==> src/rtl/wb_pkg.sv <==
// Shared constants, types and select encodings for the writeback stage.
// Used by wb_pack_if, vec_byte_packer and wb_pack_stage.
package wb_pkg;
  localparam int LANES  = 4;
  localparam int BYTE_W = 8;
  localparam int DW     = LANES * BYTE_W;
  localparam int AW     = 4;

  typedef logic [$clog2(LANES)-1:0] lane_cnt_t;

  localparam logic SEL_DAT_DO  = 1'b1;
  localparam logic SEL_DAT_ALU = 1'b0;
  localparam logic SEL_C_BYTE  = 1'b1;
  localparam logic SEL_C_WORD  = 1'b0;
endpackage

==> src/rtl/wb_pack_if.sv <==
// MEM/WB contents into the writeback stage, RF write strobes out.
// fwd_* carry the EX bypass; they are only driven live under WB_FWD_EN.
interface wb_pack_if #(
  parameter int DW = 32,
  parameter int AW = 4
);
  logic          PROHIB_WB;
  logic          SEL_DAT;
  logic          SEL_C;
  logic          WE_C;
  logic          WE_V;
  logic [DW-1:0] Do;
  logic [7:0]    Dob;
  logic [DW-1:0] ALU_Result;
  logic [AW-1:0] Rg;

  logic          rf_we;
  logic [AW-1:0] rf_wa;
  logic [DW-1:0] rf_wd;
  logic          vrf_we;
  logic [AW-1:0] vrf_wa;
  logic [DW-1:0] vrf_wd;
  logic          pack_busy;
  logic          pack_abort;

  logic          fwd_valid;
  logic [AW-1:0] fwd_rg;
  logic [DW-1:0] fwd_data;

  modport master (
    output PROHIB_WB, SEL_DAT, SEL_C, WE_C, WE_V,
    output Do, Dob, ALU_Result, Rg,
    input  rf_we, rf_wa, rf_wd,
    input  vrf_we, vrf_wa, vrf_wd,
    input  pack_busy, pack_abort,
    input  fwd_valid, fwd_rg, fwd_data
  );

  modport slave (
    input  PROHIB_WB, SEL_DAT, SEL_C, WE_C, WE_V,
    input  Do, Dob, ALU_Result, Rg,
    output rf_we, rf_wa, rf_wd,
    output vrf_we, vrf_wa, vrf_wd,
    output pack_busy, pack_abort,
    output fwd_valid, fwd_rg, fwd_data
  );
endinterface

==> src/rtl/vec_byte_packer.sv <==
// Packs byte loads into full vector words; whole-word writes pass through.
// A partial pack is dropped (pack_abort) when a new target preempts it.
module vec_byte_packer #(
  parameter int LANES = 4,
  parameter int AW    = 4
) (
  input  logic                 clk,
  input  logic                 rst,
  input  logic                 accept,
  input  logic                 we_v,
  input  logic                 sel_dat,
  input  logic [7:0]           dob,
  input  logic [LANES*8-1:0]   alu,
  input  logic [AW-1:0]        rg,
  output logic                 vrf_we,
  output logic [AW-1:0]        vrf_wa,
  output logic [LANES*8-1:0]   vrf_wd,
  output logic                 pack_busy,
  output logic                 pack_abort
);
  import wb_pkg::*;

  localparam int CW = $clog2(LANES);
  localparam logic [CW-1:0] LAST = CW'(LANES - 1);

  logic [CW-1:0]            cnt, cnt_n;
  logic [LANES-1:0][7:0]    pbuf, pbuf_n;
  logic [AW-1:0]            pack_rg, pack_rg_n;
  logic                     we_n, abort_n;
  logic [AW-1:0]            wa_n;
  logic [LANES*8-1:0]       wd_n;
  logic                     hit;

  assign hit = (cnt != '0) && (rg == pack_rg);

  always_comb begin
    cnt_n     = cnt;
    pbuf_n    = pbuf;
    pack_rg_n = pack_rg;
    we_n      = 1'b0;
    abort_n   = 1'b0;
    wa_n      = vrf_wa;
    wd_n      = vrf_wd;
    if (accept && we_v) begin
      if (sel_dat == SEL_DAT_ALU) begin
        we_n    = 1'b1;
        wa_n    = rg;
        wd_n    = alu;
        abort_n = (cnt != '0);
        cnt_n   = '0;
      end else if (!hit) begin
        // first byte of a pack, or a new target preempting a partial one
        abort_n   = (cnt != '0);
        pbuf_n    = '0;
        pbuf_n[0] = dob;
        pack_rg_n = rg;
        cnt_n     = CW'(1);
      end else if (cnt == LAST) begin
        we_n  = 1'b1;
        wa_n  = pack_rg;
        wd_n  = {dob, pbuf[LANES-2:0]};
        cnt_n = '0;
      end else begin
        pbuf_n[cnt] = dob;
        cnt_n       = cnt + CW'(1);
      end
    end
  end

  always_ff @(posedge clk) begin
    if (rst) begin
      cnt        <= '0;
      pbuf       <= '0;
      pack_rg    <= '0;
      vrf_we     <= 1'b0;
      vrf_wa     <= '0;
      vrf_wd     <= '0;
      pack_busy  <= 1'b0;
      pack_abort <= 1'b0;
    end else begin
      cnt        <= cnt_n;
      pbuf       <= pbuf_n;
      pack_rg    <= pack_rg_n;
      vrf_we     <= we_n;
      vrf_wa     <= wa_n;
      vrf_wd     <= wd_n;
      pack_busy  <= (cnt_n != '0);
      pack_abort <= abort_n;
    end
  end
endmodule

==> src/rtl/wb_pack_stage.sv <==
// Writeback stage: scalar RF strobes plus vector RF byte packing.
// Define WB_FWD_EN to drive the combinational EX bypass outputs.
module wb_pack_stage #(
  parameter int LANES = 4,
  parameter int DW    = 32,
  parameter int AW    = 4
) (
  input logic     clk,
  input logic     rst,
  wb_pack_if.slave bus
);
  import wb_pkg::*;

  logic [DW-1:0] scal_d;
  logic          rf_we;
  logic [AW-1:0] rf_wa;
  logic [DW-1:0] rf_wd;

  always_comb begin
    scal_d = bus.ALU_Result;
    if (bus.SEL_C == SEL_C_BYTE)
      scal_d = {{(DW-8){1'b0}}, bus.Dob};
    else if (bus.SEL_DAT == SEL_DAT_DO)
      scal_d = bus.Do;
  end

  always_ff @(posedge clk) begin
    if (rst) begin
      rf_we <= 1'b0;
      rf_wa <= '0;
      rf_wd <= '0;
    end else begin
      rf_we <= bus.WE_C & ~bus.PROHIB_WB;
      rf_wa <= bus.Rg;
      rf_wd <= scal_d;
    end
  end

  assign bus.rf_we = rf_we;
  assign bus.rf_wa = rf_wa;
  assign bus.rf_wd = rf_wd;

  vec_byte_packer #(
    .LANES (LANES),
    .AW    (AW)
  ) u_packer (
    .clk        (clk),
    .rst        (rst),
    .accept     (~bus.PROHIB_WB),
    .we_v       (bus.WE_V),
    .sel_dat    (bus.SEL_DAT),
    .dob        (bus.Dob),
    .alu        (bus.ALU_Result),
    .rg         (bus.Rg),
    .vrf_we     (bus.vrf_we),
    .vrf_wa     (bus.vrf_wa),
    .vrf_wd     (bus.vrf_wd),
    .pack_busy  (bus.pack_busy),
    .pack_abort (bus.pack_abort)
  );

`ifdef WB_FWD_EN
  assign bus.fwd_valid = bus.WE_C & ~bus.PROHIB_WB;
  assign bus.fwd_rg    = bus.Rg;
  assign bus.fwd_data  = scal_d;
`else
  assign bus.fwd_valid = 1'b0;
  assign bus.fwd_rg    = '0;
  assign bus.fwd_data  = '0;
`endif
endmodule

==> src/flat_wrapper.sv <==
// flat-port wrapper written by rule: the top's interface ports become plain ports
module wb_pack_stage_flat import wb_pkg::*;
#(
  parameter int LANES = 4,
  parameter int DW    = 32,
  parameter int AW    = 4
)
  (clk, rst, bus_PROHIB_WB, bus_SEL_DAT, bus_SEL_C, bus_WE_C, bus_WE_V, bus_Do, bus_Dob, bus_ALU_Result, bus_Rg, bus_rf_we, bus_rf_wa, bus_rf_wd, bus_vrf_we, bus_vrf_wa, bus_vrf_wd, bus_pack_busy, bus_pack_abort, bus_fwd_valid, bus_fwd_rg, bus_fwd_data);
  wb_pack_if #(.DW(DW), .AW(AW)) bus_i ();
  input logic clk;
  input logic rst;
  input wire logic [$bits(bus_i.PROHIB_WB)-1:0] bus_PROHIB_WB;
  input wire logic [$bits(bus_i.SEL_DAT)-1:0] bus_SEL_DAT;
  input wire logic [$bits(bus_i.SEL_C)-1:0] bus_SEL_C;
  input wire logic [$bits(bus_i.WE_C)-1:0] bus_WE_C;
  input wire logic [$bits(bus_i.WE_V)-1:0] bus_WE_V;
  input wire logic [$bits(bus_i.Do)-1:0] bus_Do;
  input wire logic [$bits(bus_i.Dob)-1:0] bus_Dob;
  input wire logic [$bits(bus_i.ALU_Result)-1:0] bus_ALU_Result;
  input wire logic [$bits(bus_i.Rg)-1:0] bus_Rg;
  output wire logic [$bits(bus_i.rf_we)-1:0] bus_rf_we;
  output wire logic [$bits(bus_i.rf_wa)-1:0] bus_rf_wa;
  output wire logic [$bits(bus_i.rf_wd)-1:0] bus_rf_wd;
  output wire logic [$bits(bus_i.vrf_we)-1:0] bus_vrf_we;
  output wire logic [$bits(bus_i.vrf_wa)-1:0] bus_vrf_wa;
  output wire logic [$bits(bus_i.vrf_wd)-1:0] bus_vrf_wd;
  output wire logic [$bits(bus_i.pack_busy)-1:0] bus_pack_busy;
  output wire logic [$bits(bus_i.pack_abort)-1:0] bus_pack_abort;
  output wire logic [$bits(bus_i.fwd_valid)-1:0] bus_fwd_valid;
  output wire logic [$bits(bus_i.fwd_rg)-1:0] bus_fwd_rg;
  output wire logic [$bits(bus_i.fwd_data)-1:0] bus_fwd_data;
  assign bus_i.PROHIB_WB = bus_PROHIB_WB;
  assign bus_i.SEL_DAT = bus_SEL_DAT;
  assign bus_i.SEL_C = bus_SEL_C;
  assign bus_i.WE_C = bus_WE_C;
  assign bus_i.WE_V = bus_WE_V;
  assign bus_i.Do = bus_Do;
  assign bus_i.Dob = bus_Dob;
  assign bus_i.ALU_Result = bus_ALU_Result;
  assign bus_i.Rg = bus_Rg;
  assign bus_rf_we = bus_i.rf_we;
  assign bus_rf_wa = bus_i.rf_wa;
  assign bus_rf_wd = bus_i.rf_wd;
  assign bus_vrf_we = bus_i.vrf_we;
  assign bus_vrf_wa = bus_i.vrf_wa;
  assign bus_vrf_wd = bus_i.vrf_wd;
  assign bus_pack_busy = bus_i.pack_busy;
  assign bus_pack_abort = bus_i.pack_abort;
  assign bus_fwd_valid = bus_i.fwd_valid;
  assign bus_fwd_rg = bus_i.fwd_rg;
  assign bus_fwd_data = bus_i.fwd_data;
  wb_pack_stage #(.LANES(LANES), .DW(DW), .AW(AW)) u_core (.clk(clk), .rst(rst), .bus(bus_i));
endmodule
==> config.mk <==
export PLATFORM = ihp-sg13g2
export DESIGN_NAME = wb_pack_stage_flat
export DESIGN_NICKNAME = d
export VERILOG_FILES = /design/src/rtl/wb_pkg.sv /design/src/rtl/wb_pack_if.sv /design/src/rtl/vec_byte_packer.sv /design/src/rtl/wb_pack_stage.sv /design/src/flat_wrapper.sv
export SDC_FILE = /design/constraint.sdc
export NUM_CORES = 1
export LEC_CHECK = 0
export ABC_AREA = 0
export BUFFER_PORTS_ARGS = -buffer_cell sg13g2_buf_1
export CAP_MARGIN = 20
export CORE_ASPECT_RATIO = 0.6
export CORE_MARGIN = 20
export CORE_UTILIZATION = 35
export CTS_CLUSTER_DIAMETER = 40
export DETAILED_ROUTE_END_ITERATION = 10
export MAX_ROUTING_LAYER = Metal4
export SYNTH_ARGS = -nofsm -noshare
export SYNTH_HDL_FRONTEND = slang
export SYNTH_HIERARCHICAL = 1
export SYNTH_SLANG_ARGS = --single-unit
==> constraint.sdc <==
create_clock -name clk -period 1.15 [get_ports clk]
set_input_delay 0.1725 -clock clk [delete_from_list [all_inputs] [get_ports clk]]
set_output_delay 0.1725 -clock clk [all_outputs]
set_load 0.01 [all_outputs]
# --- After elaboration in Yosys (flattened, before gate mapping) ---
# Cells that the tools add are included.
# W data, S select, Z words.
totals:
  wordCells: 59
  out_inout_bits: 113
  register_bits: 114
  in_bits: 83
classes:
  eq_ne: 5
  reduce_logical: 10
  magnitude_cmp: 2
  n_addsub: 1
  bitwise: 4
  muxes: 22
ops:
  columns: ["operator", "count"]
  rows:
  - ["$mux W32", 6]
  - ["$bwmux W32", 1]
  - ["$demux W8 S2", 1]
  - ["$mux W8", 2]
  - ["$mux W4", 3]
  - ["$reduce_and A3 Y1", 3]
  - ["$mux W2", 4]
  - ["$mux W1", 5]
  - ["$eq A4 B4 Y1", 1]
  - ["$ne A2 B1 Y1 const B", 2]
  - ["$reduce_bool A2 Y1", 2]
  - ["$reduce_or A2 Y1", 2]
  - ["$logic_and A1 B1 Y1", 3]
  - ["$lt A2 B3 Y1 const B", 1]
  - ["$not A1 Y1", 3]
  - ["$add A2 B1 Y2 const B", 1]
  - ["$eq A2 B2 Y1 const B", 1]
  - ["$ge A2 B1 Y1 const B", 1]
  - ["$ne A2 B2 Y1 const B", 1]
  - ["$and A1 B1 Y1", 1]

# --- Depth between registers and ports, before layout ---
# Gate-level depths: netlist of the first run.
depth:
  ltp_word: 7
  depth_mapped: 7
  depth_no_buf: 5

# --- Cells and area by module ---
# Netlist of the first run, hierarchy kept.
modules_own_cells:
  columns: ["mod", "seq_area_each_um2", "instances", "area_per_inst_um2", "cells_each"]
  rows:
  - ["vec_byte_packer", 3380.2, 1, 6716.9, 371]
  - ["wb_pack_stage", 1812.6, 1, 3451.0, 200]

# --- Worst setup path after synthesis of the first run ---
# No wires, ideal clock.
synth_timing:
  kind: "register -> register"
  start: "register u_core.u_packer.pack_rg[3]"
  end: "register u_core.u_packer.pack_rg[1]"
  slack_ps: 19
  t_required_ps: 1028
  stages_incl_launch_ff: 7
  n_path_buf: 2
  synth_period_minus_slack_ps: 1131
  setup_ps: 122
  arrival_time_ps: 1009
  path_cell_list: "dfrbpq_1 -> xnor2_1 -> nand4_1 -> buf_4 -> o21ai_1 -> buf_8 -> mux2_1"
synth_between:
  elab_chain_len: 4
synth_lines:
  columns: ["element", "line_no", "source"]
  rows:
  - ["start: declaration", "vec_byte_packer.sv:28", "logic [AW-1:0] pack_rg, pack_rg_n;"]
  - ["start signal: assignment", "vec_byte_packer.sv:83", "pack_rg <= pack_rg_n;"]
  - ["$eq A4 B4 Y1", "vec_byte_packer.sv:34", "assign hit = (cnt != '0) && (rg == pack_rg);"]
  - ["$logic_and A1 B1 Y1", "vec_byte_packer.sv:34", null]
  - ["$not A1 Y1 (no line)", null, null]
  - ["$reduce_and A3 Y1 (no line)", null, null]
# Every way passes these cells.
# A chain may end at the register's enable or synchronous reset.

# --- Worst setup path after layout of the first run ---
layout_timing:
  start: "register u_core.u_packer.pack_rg[2]"
  end: "register u_core.u_packer.vrf_wd[9]"
layout_between:
  elab_chain_len: 4
layout_lines:
  columns: ["element", "line_no", "source"]
  rows:
  - ["$eq A4 B4 Y1", "vec_byte_packer.sv:34", null]
  - ["$logic_and A1 B1 Y1", "vec_byte_packer.sv:34", null]
  - ["$ne A2 B1 Y1 (no line)", null, null]
  - ["$reduce_and A3 Y1 (no line)", null, null]
  - ["end signal: assignment", "vec_byte_packer.sv:86", "vrf_wd <= wd_n;"]
  - ["end: declaration", "vec_byte_packer.sv:17", "output logic [LANES*8-1:0] vrf_wd,"]
# Every way passes these cells.

==> impl_summary.md, run 1 <==
Outcome
The run finished, with violations left. The final reports fail on max-fanout violations, negative setup slack.

Worst setup path
STA classifies the critical path startpoint as a register. At the worst endpoint, the arrival time is 1.33 ns. The largest stage delay on the critical path is 0.19 ns. The maximum fanout encountered on the critical timing path is 8. The endpoint required time on the critical path is 1.30 ns. STA classifies the critical path endpoint as a register. Counting stages on the worst path, the most repeated cell is sg13g2_buf_8.

Walking the worst path, the cells encountered are xnor2_1 -> buf_1 -> and4_1 -> a22oi_1 -> buf_8 -> buf_8 -> a221oi_1. The slowest library cell on the worst path is sg13g2_dfrbpq_2. The setup path with the least slack is of type register to register.

Min path
The path class of the lowest-slack min-delay path is primary input to register.

Pwr
The clock share of power is 0.346. The worst voltage drop across the vdd grid is 33700 uV. The portion of total power attributed to sequential cells is 0.565. Summing internal, switching and leakage power gives 0.00920 W.

The logic gate share of total power is 0.089. The internal portion of the total power is between 0.007 and 0.008 W. The switching part of the total power is 0.172.

The total power per unit cell area is 688 nW/um^2. Summed over all nets, the switching power comes to 0.00158 W. The leakage dissipation is 997 nW.

Placement
The instance area at placement is 12500 sq um. Routability-driven placement finished with a final weighted congestion of between 0.7 and 0.8. The detailed placer's ending HPWL is 20200 um. Input and output buffers added on the ports amount to between 150 and 200. In this run, placement finished with an instance count of 879.

STA
The maximum clock rate is 843 MHz. The worst hold slack is slightly below 0.05 ns. The final number of setup-violating endpoints is 19. At the pin with the least slew margin, the transition time is 0.253 ns. The max-slew headroom at the worst pin is 0.899. On the final layout, the worst clock skew is around 0.0086 ns. The hold violation total from the final report is 0. Setup repair after global routing could not meet its margin everywhere. Dividing the final minimum period by the clock period gives 1.03. The total count of max-transition violations in the final report is 0. The worst path in the final design needs a cycle of 1.19 ns, including I/O delays and setup.

The number of max-fanout violations in the final report is 1. The sum of negative setup slack is -0.228 ns. The worst path setup slack after routing is -0.0364 ns.

Routing
The uppermost layer routed is Metal4. Using the TritonRoute via totals, the vias-per-cell ratio works out to between 4 and 5. Dividing the detail-routed wire length by the instance count gives about 27 um. In the detailed route, the total length drawn on Metal4 is 78 um. The count of routing violations after the opening detailed-route iteration is about 230. The count of nets left with antenna violations once routing finished came out at 0. The detailed-routing wirelength on Metal2 is about 13000 um. In the detailed route, the total length drawn on Metal3 is 11200 um. The total via count in the routed design is 4362. The DRC violations left is 0. The number of detailed-routing iterations run before antenna repair is 4. The final layout contains routed wiring with a total length of ~24000 um.

Yosys
Ranked by instance count, the synthesized netlist is headed by sg13g2_dfrbpq_1, sg13g2_mux2_1, sg13g2_buf_1. The most area-hungry cell type in the Yosys netlist is sg13g2_dfrbpq_1. The mean area per synthesized cell is 17.8 sq um.

Ranked by total cell area, the synthesized netlist is headed by sg13g2_dfrbpq_1, sg13g2_mux2_1, sg13g2_a221oi_1. The warning count from the yosys run is 5. The most frequent cell after synthesis is sg13g2_dfrbpq_1. Of the synthesized area, sequential elements account for 0.511. The synthesized design contains 106 register bits. Of the post-synthesis cell area, the dominant cell type holds 0.511. The count of different cell masters after synthesis is 27. The area of the mapped netlist is about 10000 sq um. The dominant register cell in the synthesized netlist is sg13g2_dfrbpq_1. In the synthesized netlist, the number of instances is 571.

Clock network
The tree is rooted in a sg13g2_buf_8. The number of clock sinks seen by CTS is between 100 and 150. Clock tree synthesis inserted a total of 17 buffers. The H-tree generated during clock tree synthesis spans 4 levels. Clock-pin slew was measured on the worst setup and hold paths at 0.03 ns. The clock tree from TritonCTS is done.

The maximum root-to-sink buffer count is 2. Clock latency on the worst-skew pair, taken at its later pin, is ~0.3 ns.

Floorplanning
The number of tap instances is 0. The number of I/O pins is around 200. The floorplan step set the die height to 172 um.

The total area inside the core boundary comes to 28300 sq um. The die is 260 um wide. The die covers 44700 sq um.

The floorplan has 34 rows. The initial utilization of the core area, before any placement, comes to 0.360.

Cells and area
In the final layout, the share of cells above drive strength 1 is 0.0939. The layout has 1697 filler cells. The relative area change from synthesis to final layout is 31.6%. 0 antenna diodes ended up in the layout. With fillers left out, the area of the finished cells amounts to approximately 13000 sq um. The final standard cell count with taps included and fillers excluded is 905. The final net count is approximately 980.

Global routing
The number of antenna violations at the first check in global routing is 0. Global routing finished with a remaining overflow of 0. The total global-route track usage is 0.0998. The first global-routing pass estimated 35600 um of wire.

The number of global-route vias before repair is 4844. The pin count of the biggest net entering global routing is 17.

Run
Across the run, the number of max-cap violations was 0.
-- what timing repair did --
item	in CTS	in global routing
hold buffers	0	1
endpoints found under the hold margin	0	1
setup buffers	2	0
endpoints found under the setup margin	62	63
resized for setup	6	7
pin swaps	26	13
-- cells by family (layout without fill, tap and decap cells) --
logic type | after synthesis | count (layout) | share of synthesized area
AND/OR/NAND/NOR | 189 | 189 | 0.155
buffers and inverters | 119 | 313 | 0.0967
flip-flops | 106 | 106 | 0.511
AO/OA/AOI/OAI | 78 | 78 | 0.101
multiplexers | 72 | 72 | 0.128
XOR/XNOR | 4 | 4 | 0.00571
other | 3 | 143 | 0.00214
-- stage by stage --
step                worst slack [ns]   util
floorplan                     0.0188      -
global placement              -0.129  0.442
detailed placement            -0.146  0.442
CTS                          -0.0660  0.472
global route                  -0.111  0.473
finish                       -0.0364  0.473
-- worst max-delay path: cells and delay by family, from the launching register on --
family,cells,cell delay [ns]
buffers and inverters,3,0.31
xor gates and xnor gates,1,0.09
AOI/OAI and AO/OA,2,0.27
and+or+nand+nor,1,0.18
DFF,1,0.19
-- registers in the layout, summed over array words and instances, names as in the netlist --
name / cells
u_core/bus.rf_wa: 4
u_core/u_packer/pack_busy: 1
u_core/u_packer/vrf_we: 1
u_core/u_packer/vrf_wa: 4
u_core/u_packer/cnt: 2
u_core/bus.rf_we: 1
u_core/u_packer/pbuf: 24
u_core/u_packer/vrf_wd: 32
u_core/bus.rf_wd: 32
u_core/u_packer/pack_abort: 1
u_core/u_packer/pack_rg: 4
-- per-layer routing --
metal	up-vias	global-route usage
Metal5	-	-
Metal4	0	0
Metal3	26	0.123
Metal2	1855	0.168
Metal1	2481	-
-- layout by cell type (no fill, tap or decap), drive strengths merged --
cell,netlist,final
buf,79,266
nor2b,43,43
nor4,1,1
inv,40,46
nor2,50,50
tielo,1,37
a22oi,1,1
nand4,1,1
and2,2,2
a21oi,29,29
or2,1,1
a221oi,36,36
nor3,18,18
nand2b,42,42
nand3,1,1
and4,1,1
mux2,72,72
tiehi,2,106
dlygate4sd3,0,1
nand2,29,29
dfrbpq,106,106
xnor2,4,4
o21ai,12,12
-- layout make-up --
class | count | area (sq um) | share of cell area
flip-flops and latches | 106 | 5200 | 0.389
inverters | 40 | 218 | 0.0163
repair buffers | 250 | 2150 | 0.161
clock buffers | 17 | 749 | 0.0560
multi-input cells | 343 | 3990 | 0.298
tie cells | 143 | 1040 | 0.0776
clock inverters | 6 | 32.7 | 0.00244
-- power groups by stage --
stage | Clock, W | Sequential (W) | Combinational, W
detailed placement | 0 | 0.00524 | 0.000804
floorplan | 0 | 0.00526 | 0.000479
global route | 0.00339 | 0.00520 | 0.000913
finish | 0.00319 | 0.00519 | 0.000819
global placement | 0 | 0.00524 | 0.000800
CTS | 0.00326 | 0.00519 | 0.000815
-- worst paths after layout --
kind	startpoint	end	slack, ns	cells after the start
max	u_core/u_packer/pack_rg[2]$_SDFFE_PP0P_	u_core/u_packer/vrf_wd[9]$_SDFFE_PP0P_	-0.04	7
min	bus_Do[12]	u_core/bus.rf_wd[12]$_SDFF_PP0_	0.05	3
max reg2reg	u_core/u_packer/pack_rg[2]$_SDFFE_PP0P_	u_core/u_packer/vrf_wd[9]$_SDFFE_PP0P_	-0.04	7
min reg2reg	u_core/u_packer/vrf_wd[23]$_SDFFE_PP0P_	u_core/u_packer/vrf_wd[23]$_SDFFE_PP0P_	0.30	2
(Power assumes the default switching activity.)
==> run 2, diff against run 1 <==
Clock period 1.15 ns to 1.3 ns, I/O delays scaled along.
==> run 2 against run 1 <==
Net effect:
- the run ends with max-fanout violations unresolved
- design area down 1.2%
- sequential power down 11%
- first-iteration DRC count down 21%
- final cell count down 1.3%
- fmax down 7.5%
- utilization down 0.55 points
- register-to-register slack better by 0.05 ns
- die area unchanged
- routed wire length down 1.9%
- critical path depth down 1
- total power down 12%
- critical path type unchanged
==> impl_summary.md, run 2 (same netlist as run 1, synthesis figures left out) <==
Outcome
The run finished, with violations left. The checks that failed: max-fanout violations.

STA
The share of the clock period used by the worst path after layout is 0.987 (-0.0451). The hold violation total from the final report was 0 (unchanged). The final number of setup-violating endpoints came to 0 (-19). The clock tree skew after final layout is 0.0123 ns (+0.00372 ns). The max-slew headroom at the worst pin is 0.912 (+0.0132). The number of max-fanout violations in the final report is 1 (unchanged). The worst path setup slack after routing came to 0.0174 ns (+0.0538 ns). The total count of max-transition violations in the final report is 0 (unchanged). The maximum clock rate is 780 MHz (-7.5%). The post-route minimum period was 1.28 ns (+0.0962 ns). The transition time of the tightest slew-check pin came to 0.220 ns (-0.0332 ns).

Cells and area
The register cell area after layout came to 5190 sq um (about the same). The library cells used most frequently in the layout, excluding fill and tap cells, are sg13g2_buf_1, sg13g2_tiehi, sg13g2_dfrbpq_1, sg13g2_mux2_1, sg13g2_nor2_1. The final net count is 972 (-1.2%). The largest registers in the layout are u_core/bus.rf_wd x32, u_core/u_packer/vrf_wd x32, u_core/u_packer/pbuf x24. The area taken by multi-input logic gates is 3970 sq um (-0.55%). The relative area change from synthesis to final layout is 30.0%. The final standard cell area without fillers is 13200 sq um (-1.2%). The fraction of layout instances using a drive strength above 1 came to 0.0829 (-0.0111). The total inserted antenna cells is 0 (unchanged). Leaving out fill and tap cells, the most frequent cell in the layout is sg13g2_buf_1.

The number of inserted filler cells in the final layout was 1699 (+0.12%).

Routing
The via density per instance was 4.89 (+1.5%). The Metal3 layer wire length in the routed design is 11200 um (+0.46%). The total detailed-routing wirelength is 23800 um (-1.9%). The total via count in the routed design was 4369 (+0.16%).

The number of detailed-routing iterations run before antenna repair is 4 (unchanged). The detailed-routing wirelength on Metal2 is 12400 um (-4.3%). The DRC violations left is 0 (unchanged). The number of nets with antenna violations after detailed routing was 0 (unchanged). The detailed-routed wire length on Metal4 is 118 um (+51%). The average wire per cell in the routed design is 26.6 um (-0.60%). The count of routing violations after the opening detailed-route iteration came to 182 (-21%).

Worst setup path
The startpoint identified for the worst register-to-register timing path is u_core/u_packer/pack_rg[2]$_SDFFE_PP0P_. The setup slack of the most critical reg-to-reg path is 0.02 ns (+0.05 ns). The signal on the critical path passes through xnor2_1 -> nand4_1 -> buf_1 -> o21ai_1 -> buf_2 -> mux2_1. The maximum fanout encountered on the critical timing path is 7 (-1). The endpoint required time on the critical path was 1.48 ns (+0.18 ns).

The category of the worst setup path capture point is a register. The largest stage delay on the critical path was 0.22 ns (+0.03 ns). The category of the critical setup timing path is register to register. The number of cell instances on the worst register-to-register path is 6 (-1).

The endpoint identified for the worst register-to-register timing path is u_core/u_packer/pbuf[2]$_SDFFE_PP0P_. The critical path ends at u_core/u_packer/pbuf[2]$_SDFFE_PP0P_. The worst setup path is launched from a register. The launch point of the critical path is u_core/u_packer/pack_rg[2]$_SDFFE_PP0P_.

The slowest library cell on the worst path is sg13g2_nand4_1. The data arrival time at the worst-slack endpoint is 1.46 ns (+0.13 ns).

Floorplanning
The full die area is 44700 sq um (unchanged). The placeable core region came to 28300 sq um (unchanged). The horizontal die dimension is 260 um (unchanged).

The initial core utilization is 0.360 (unchanged). The number of I/O pins is 196 (unchanged). The vertical die dimension is 172 um (unchanged). The number of tap instances is 0 (unchanged).

The number of cell rows is 34 (unchanged).

Pwr
The worst voltage drop across the vdd grid is 6970 uV (-79%). The leakage dissipation came to 1000 nW (+0.73%). The total power per unit cell area is 615 nW/um^2 (-11%).

Global routing
The total global-route track usage is 0.0990 (-0.000754). The global routing Metal2 resource utilization was 0.165 (-0.00252). The wire length of the first global-routing pass is 35100 um (-1.2%). The number of global-route vias before repair came to 4835 (-0.19%). The number of antenna violations at the first check in global routing was 0 (unchanged). The overflow left after global routing is 0 (unchanged). The most utilized layer in the global route result is Metal2. The Metal4 usage is 0 (unchanged). The global routing usage on Metal3 is 0.123 (unchanged). The pin count of the biggest net entering global routing is 17 (unchanged).

Placement
The number of buffers inserted by port buffering was 158 (unchanged). The minimum setup slack after placement was -0.0136 ns (+0.132 ns). The detailed placer's ending HPWL is 19600 um (-3.0%). The instance area at placement is 12400 sq um (-1.1%).

The final weighted congestion in routability-driven placement is 0.732 (-0.44%).

Clock network
The total CTS buffers is 17 (unchanged). The clock edge transition at the registers on the reported setup and hold paths is 0.03 ns (about the same). The maximum root-to-sink buffer count is 2 (unchanged).

The clock insertion delay at the later pin of the skew report was 0.30 ns (about the same). The clock tree root driver cell is sg13g2_buf_8. TritonCTS built the clock tree. The level count of the clock H-tree is 4 (unchanged). The number of clock sinks seen by CTS is 106 (unchanged).

Min path
The worst hold path belongs to the class primary input to register.

Run
The max-capacitance violation count was 0 (unchanged).
## run 2: final cells by class
class                      instances  share of cell area
multi-input combinational        343               0.300
clock inverter                     6             0.00247
tie                              143              0.0785
sequential                       106               0.393
inverter                          40              0.0165
timing repair buffer             238               0.153
clock buffer                      17              0.0567
## run 2: critical path: cells and delay by family, from the launching register on
family	cells	cell delay (ns)
AOI/OAI and AO/OA	1	0.12
xor gates and xnor gates	1	0.13
buffers and inverters	2	0.30
DFF	1	0.21
muxes	1	0.19
and+or+nand+nor	1	0.22
## run 2: stage by stage
| stage | TNS, ns | instances | total power (W) | hold WS [ns] | utilization |
|---|---|---|---|---|---|
| 6_report | 0 | 893 | 0.00813 | 0.0425 | 0.468 |
| 5_1_grt | -0.933 | 893 | 0.00841 | 0.0222 | 0.468 |
| 4_1_cts | 0 | 888 | 0.00820 | 0.0166 | 0.465 |
| 3_5_place_dp | -0.0682 | 865 | 0.00533 | 0.295 | 0.438 |
| 3_3_place_gp | -0.0930 | 865 | 0.00533 | 0.288 | 0.438 |
| 2_1_floorplan | 0 | 711 | 0.00508 | 0.250 | - |
## run 2: worst min-delay path by stage
stage / depth (start not counted) / from / slack (ns) / end
2_1_floorplan: 1 / rst / 0.25 / u_core/bus.rf_we$_SDFF_PP0_
3_3_place_gp: 2 / u_core/u_packer/vrf_wd[27]$_SDFFE_PP0P_ / 0.29 / u_core/u_packer/vrf_wd[27]$_SDFFE_PP0P_
3_5_place_dp: 2 / u_core/u_packer/vrf_wd[26]$_SDFFE_PP0P_ / 0.29 / u_core/u_packer/vrf_wd[26]$_SDFFE_PP0P_
4_1_cts: 3 / bus_WE_C / 0.02 / u_core/bus.rf_we$_SDFF_PP0_
5_1_grt: 3 / bus_Do[23] / 0.02 / u_core/bus.rf_wd[23]$_SDFF_PP0_
6_report: 3 / bus_WE_C / 0.04 / u_core/bus.rf_we$_SDFF_PP0_
## run 2: layer usage
| layer | share of wire | vias to the layer above |
|---|---|---|
| Metal4 | 0.0050 | 0 |
| Metal3 | 0.47 | 37 |
| Metal1 | - | 2456 |
| Metal2 | 0.52 | 1876 |
| Metal5 | 0 | - |
## run 2: power breakdown
| part | internal (W) | switching (W) | total [W] |
|---|---|---|---|
| Combinational | 0.000312 | 0.000396 | 0.000707 |
| Clock | 0.00186 | 0.000974 | 0.00283 |
| Sequential | 0.00456 | 0.0000313 | 0.00460 |
## run 2: timing repair
item                                    CTS  global route
endpoints found under the setup margin    0            41
hold buffers                              0             0
endpoints found under the hold margin     0             0
setup buffers                             0             5
gates resized for setup                   0             5
==> run 3, diff against run 2 <==
Settings changed: CTS_BUF_LIST set to sg13g2_buf_4 sg13g2_buf_8 sg13g2_buf_16.
Clock period 1.3 ns to 1.1 ns, I/O delays scaled along.
==> run 3 against run 2 <==
Net effect:
- the run ends with max-fanout violations, negative setup slack unresolved
- sequential power is 18% higher
- clock power increased by 19%
- first-iteration DRC count fell by 30%
- utilization rose by 1.1 points
- register-to-register slack got worse by 0.12 ns
- worst hold slack lost 0.017 ns
- critical endpoint is now u_core/u_packer/vrf_wd[9]$_SDFFE_PP0P_
- final cell count rose by 2.1%
- sequential cell count did not move
- largest cell class unchanged
- fmax grew 6.7%
- highest routed layer unchanged
==> impl_summary.md, run 3 (same netlist as run 1, synthesis figures left out) <==
Cells and area
The final standard cell count with taps included and fillers excluded is 912 (+2.1%). The final net count is 991 (+2.0%). Leaving out fill and tap cells, the most frequent cells in the layout are sg13g2_buf_1, sg13g2_tiehi, sg13g2_dfrbpq_1, sg13g2_mux2_1, sg13g2_nor2_1. The fraction of layout instances using a drive strength above 1 is 0.0987 (+0.0158). The library cell used most frequently in the layout, excluding fill and tap cells, is sg13g2_buf_1. The relative area change from synthesis to final layout is 33.0%. The total inserted antenna cells came to 0 (unchanged). The final standard cell area without fillers is 13500 sq um (+2.3%).

The largest registers in the layout are u_core/bus.rf_wd x32, u_core/u_packer/vrf_wd x32, u_core/u_packer/pbuf x24.

Global routing
The pin count of the biggest net entering global routing is 17 (unchanged). The number of antenna violations at the first check in global routing is 0 (unchanged). The wire length of the first global-routing pass is 35300 um (+0.53%).

The total global-route track usage is 0.0993 (+0.000272). The number of global-route vias before repair is 4941 (+2.2%). The overflow left after global routing is 0 (unchanged).

Pwr
The internal power consumption was 0.00798 W (+18%). The leakage dissipation is 988 nW (-1.6%). The portion of total power attributed to sequential cells is 0.563 (-0.002). The logic gate share of total power is 0.090 (+0.003). The switching part of the total power is 0.173 (+0.000953). The power dissipated by switching net loads is 0.00167 W (+19%). The clock share of power was 0.348 (about the same). The worst voltage drop across the vdd grid is 13800 uV (+98%).

The total power per unit cell area was 714 nW/um^2 (+16%).

STA
The worst hold slack came to 0.0259 ns (-0.0166 ns). The post-route minimum period is 1.20 ns (-0.0805 ns). The number of max-fanout violations in the final report is 1 (unchanged). The clock tree skew after final layout came to 0.00465 ns (-0.00768 ns). The sum of negative setup slack came to -4.55 ns (-4.55 ns). The maximum clock rate was 832 MHz (+6.7%). The max-slew headroom at the worst pin was 0.891 (-0.0211). The transition time of the tightest slew-check pin is 0.273 ns (+0.0530 ns). The total count of max-transition violations in the final report came to 0 (unchanged). Setup repair after global routing could not meet its margin everywhere. The share of the clock period used by the worst path after layout is 1.09 (+0.106). The final number of setup-violating endpoints is 61 (+61). The hold violation total from the final report is 0 (unchanged). The worst path setup slack after routing came to -0.102 ns (-0.120 ns).

Worst setup path
The worst setup path is captured at a register. In this run the critical register-to-register path is launched from u_core/u_packer/pack_rg[3]$_SDFFE_PP0P_. The data arrival time at the worst-slack endpoint is 1.36 ns (-0.10 ns). The endpoint required time on the critical path was 1.25 ns (-0.23 ns). The critical path launch point type is a register.

The category of the critical setup timing path is register to register. The reg-to-reg endpoint is u_core/u_packer/vrf_wd[9]$_SDFFE_PP0P_. The number of cell instances on the worst register-to-register path is 7 (+1). The setup slack of the most critical reg-to-reg path is -0.10 ns (-0.12 ns). The maximum fanout encountered on the critical timing path is 8 (+1).

Floorplanning
The number of cell rows came to 34 (unchanged). The placeable core region came to 28300 sq um (unchanged). The horizontal die dimension is 260 um (unchanged).

The number of tap instances is 0 (unchanged). The initial core utilization is 0.360 (unchanged). The vertical die dimension is 172 um (unchanged). The full die area is 44700 sq um (unchanged). The number of I/O pins is 196 (unchanged).

Clock network
The clock insertion delay at the later pin of the skew report came to 0.30 ns (about the same). The level count of the clock H-tree is 4 (unchanged). The clock edge transition at the registers on the reported setup and hold paths is 0.03 ns (about the same). The number of clock sinks seen by CTS was 106 (unchanged). The root buffer cell chosen for the clock tree is sg13g2_buf_8.

The total CTS buffers is 17 (unchanged). The maximum root-to-sink buffer count is 2 (unchanged). TritonCTS built the clock tree.

Routing
The total via count in the routed design was 4395 (+0.60%). The via density per instance is 4.82 (-1.5%). The total detailed-routing wirelength was 24100 um (+1.6%). The number of nets with antenna violations after detailed routing is 0 (unchanged). The count of routing violations after the opening detailed-route iteration is 128 (-30%).

The average wire per cell in the routed design came to 26.5 um (-0.53%). The number of detailed-routing iterations run before antenna repair was 4 (unchanged). The DRC violations left is 0 (unchanged).

Placement
The final weighted congestion in routability-driven placement is 0.729 (-0.48%). The number of buffers inserted by port buffering is 158 (unchanged). The instance area at placement is 12500 sq um (+1.3%).

The detailed placer's ending HPWL is 19800 um (+1.2%). The cell count after placement is 882 (+2.0%).

Min path
The startpoint identified for the worst hold timing path is bus_PROHIB_WB. The worst hold path depth is 2 (-1). The worst hold path terminates at u_core/bus.rf_we$_SDFF_PP0_.

The path class of the lowest-slack min-delay path is primary input to register.

Outcome
The flow ran to the end, but the final reports show violations. The checks that failed: max-fanout violations, negative setup slack.

Run
The max-capacitance violation count is 0 (unchanged).
==> run 3: how the worst max path moves through the flow <==
| stage | start | slack [ns] | cells past startpoint | end |
|---|---|---|---|---|
| after CTS | u_core/u_packer/pack_rg[3]$_SDFFE_PP0P_ | -0.10 | 7 | u_core/u_packer/vrf_wd[24]$_SDFFE_PP0P_ |
| after global placement | bus_Rg[3] | -0.16 | 8 | u_core/u_packer/vrf_wd[16]$_SDFFE_PP0P_ |
| after global routing | u_core/u_packer/pack_rg[3]$_SDFFE_PP0P_ | -0.22 | 7 | u_core/u_packer/vrf_wd[17]$_SDFFE_PP0P_ |
| final | u_core/u_packer/pack_rg[3]$_SDFFE_PP0P_ | -0.10 | 7 | u_core/u_packer/vrf_wd[9]$_SDFFE_PP0P_ |
| after detailed placement | bus_Rg[2] | -0.16 | 8 | u_core/u_packer/vrf_wd[25]$_SDFFE_PP0P_ |
| after floorplan | u_core/u_packer/pack_rg[2]$_SDFFE_PP0P_ | -0.02 | 6 | u_core/u_packer/pack_rg[2]$_SDFFE_PP0P_ |
==> run 3: routing by layer <==
layer / GRT usage / share of wire / routed length [um]
Metal2: 0.167 / 0.53 / 12700
Metal3: 0.123 / 0.47 / 11300
Metal4: 0 / 0.0032 / 77
Metal5: - / 0 / 0
==> run 3: final cells by class <==
type                       count  area (sq um)
sequential                   106          5190
clock buffer                  17           749
timing repair buffer         257          2250
multi-input combinational    343          4040
tie                          143          1040
clock inverter                 6          32.7
fill                        1684         14700
inverter                      40           218
==> run 3: power groups by stage <==
stage          registers [W]  logic (W)  clock network, W
2_1_floorplan        0.00550   0.000501                 0
3_3_place_gp         0.00547   0.000830                 0
3_5_place_dp         0.00548   0.000838                 0
4_1_cts              0.00543   0.000851           0.00344
5_1_grt              0.00543   0.000966           0.00357
6_report             0.00543   0.000864           0.00336
==> run 3: stage by stage <==
step,total power (W),worst slack [ns],util
floorplan,0.00600,-0.0163,-
global placement,0.00630,-0.164,0.443
detailed placement,0.00632,-0.161,0.443
CTS,0.00972,-0.103,0.474
global route,0.00997,-0.224,0.479
finish,0.00965,-0.102,0.479
==> run 3: worst max-delay path, stage by stage, from the launching register on <==
cell and delay [ns]:
sg13g2_dfrbpq_1 0.19, sg13g2_xnor2_1 0.13, sg13g2_buf_1 0.10, sg13g2_and4_1 0.18
sg13g2_a22oi_1 0.11, sg13g2_buf_8 0.12, sg13g2_buf_8 0.08, sg13g2_a221oi_1 0.15
==> run 3: what timing repair did <==
| action | 4_1_cts | 5_1_grt |
|---|---|---|
| hold buffers | 1 | 0 |
| hold endpoints to repair | 1 | 0 |
| pin swaps | 38 | 17 |
| setup buffers | 3 | 4 |
| resized for setup | 8 | 14 |
| setup endpoints to repair | 64 | 65 |
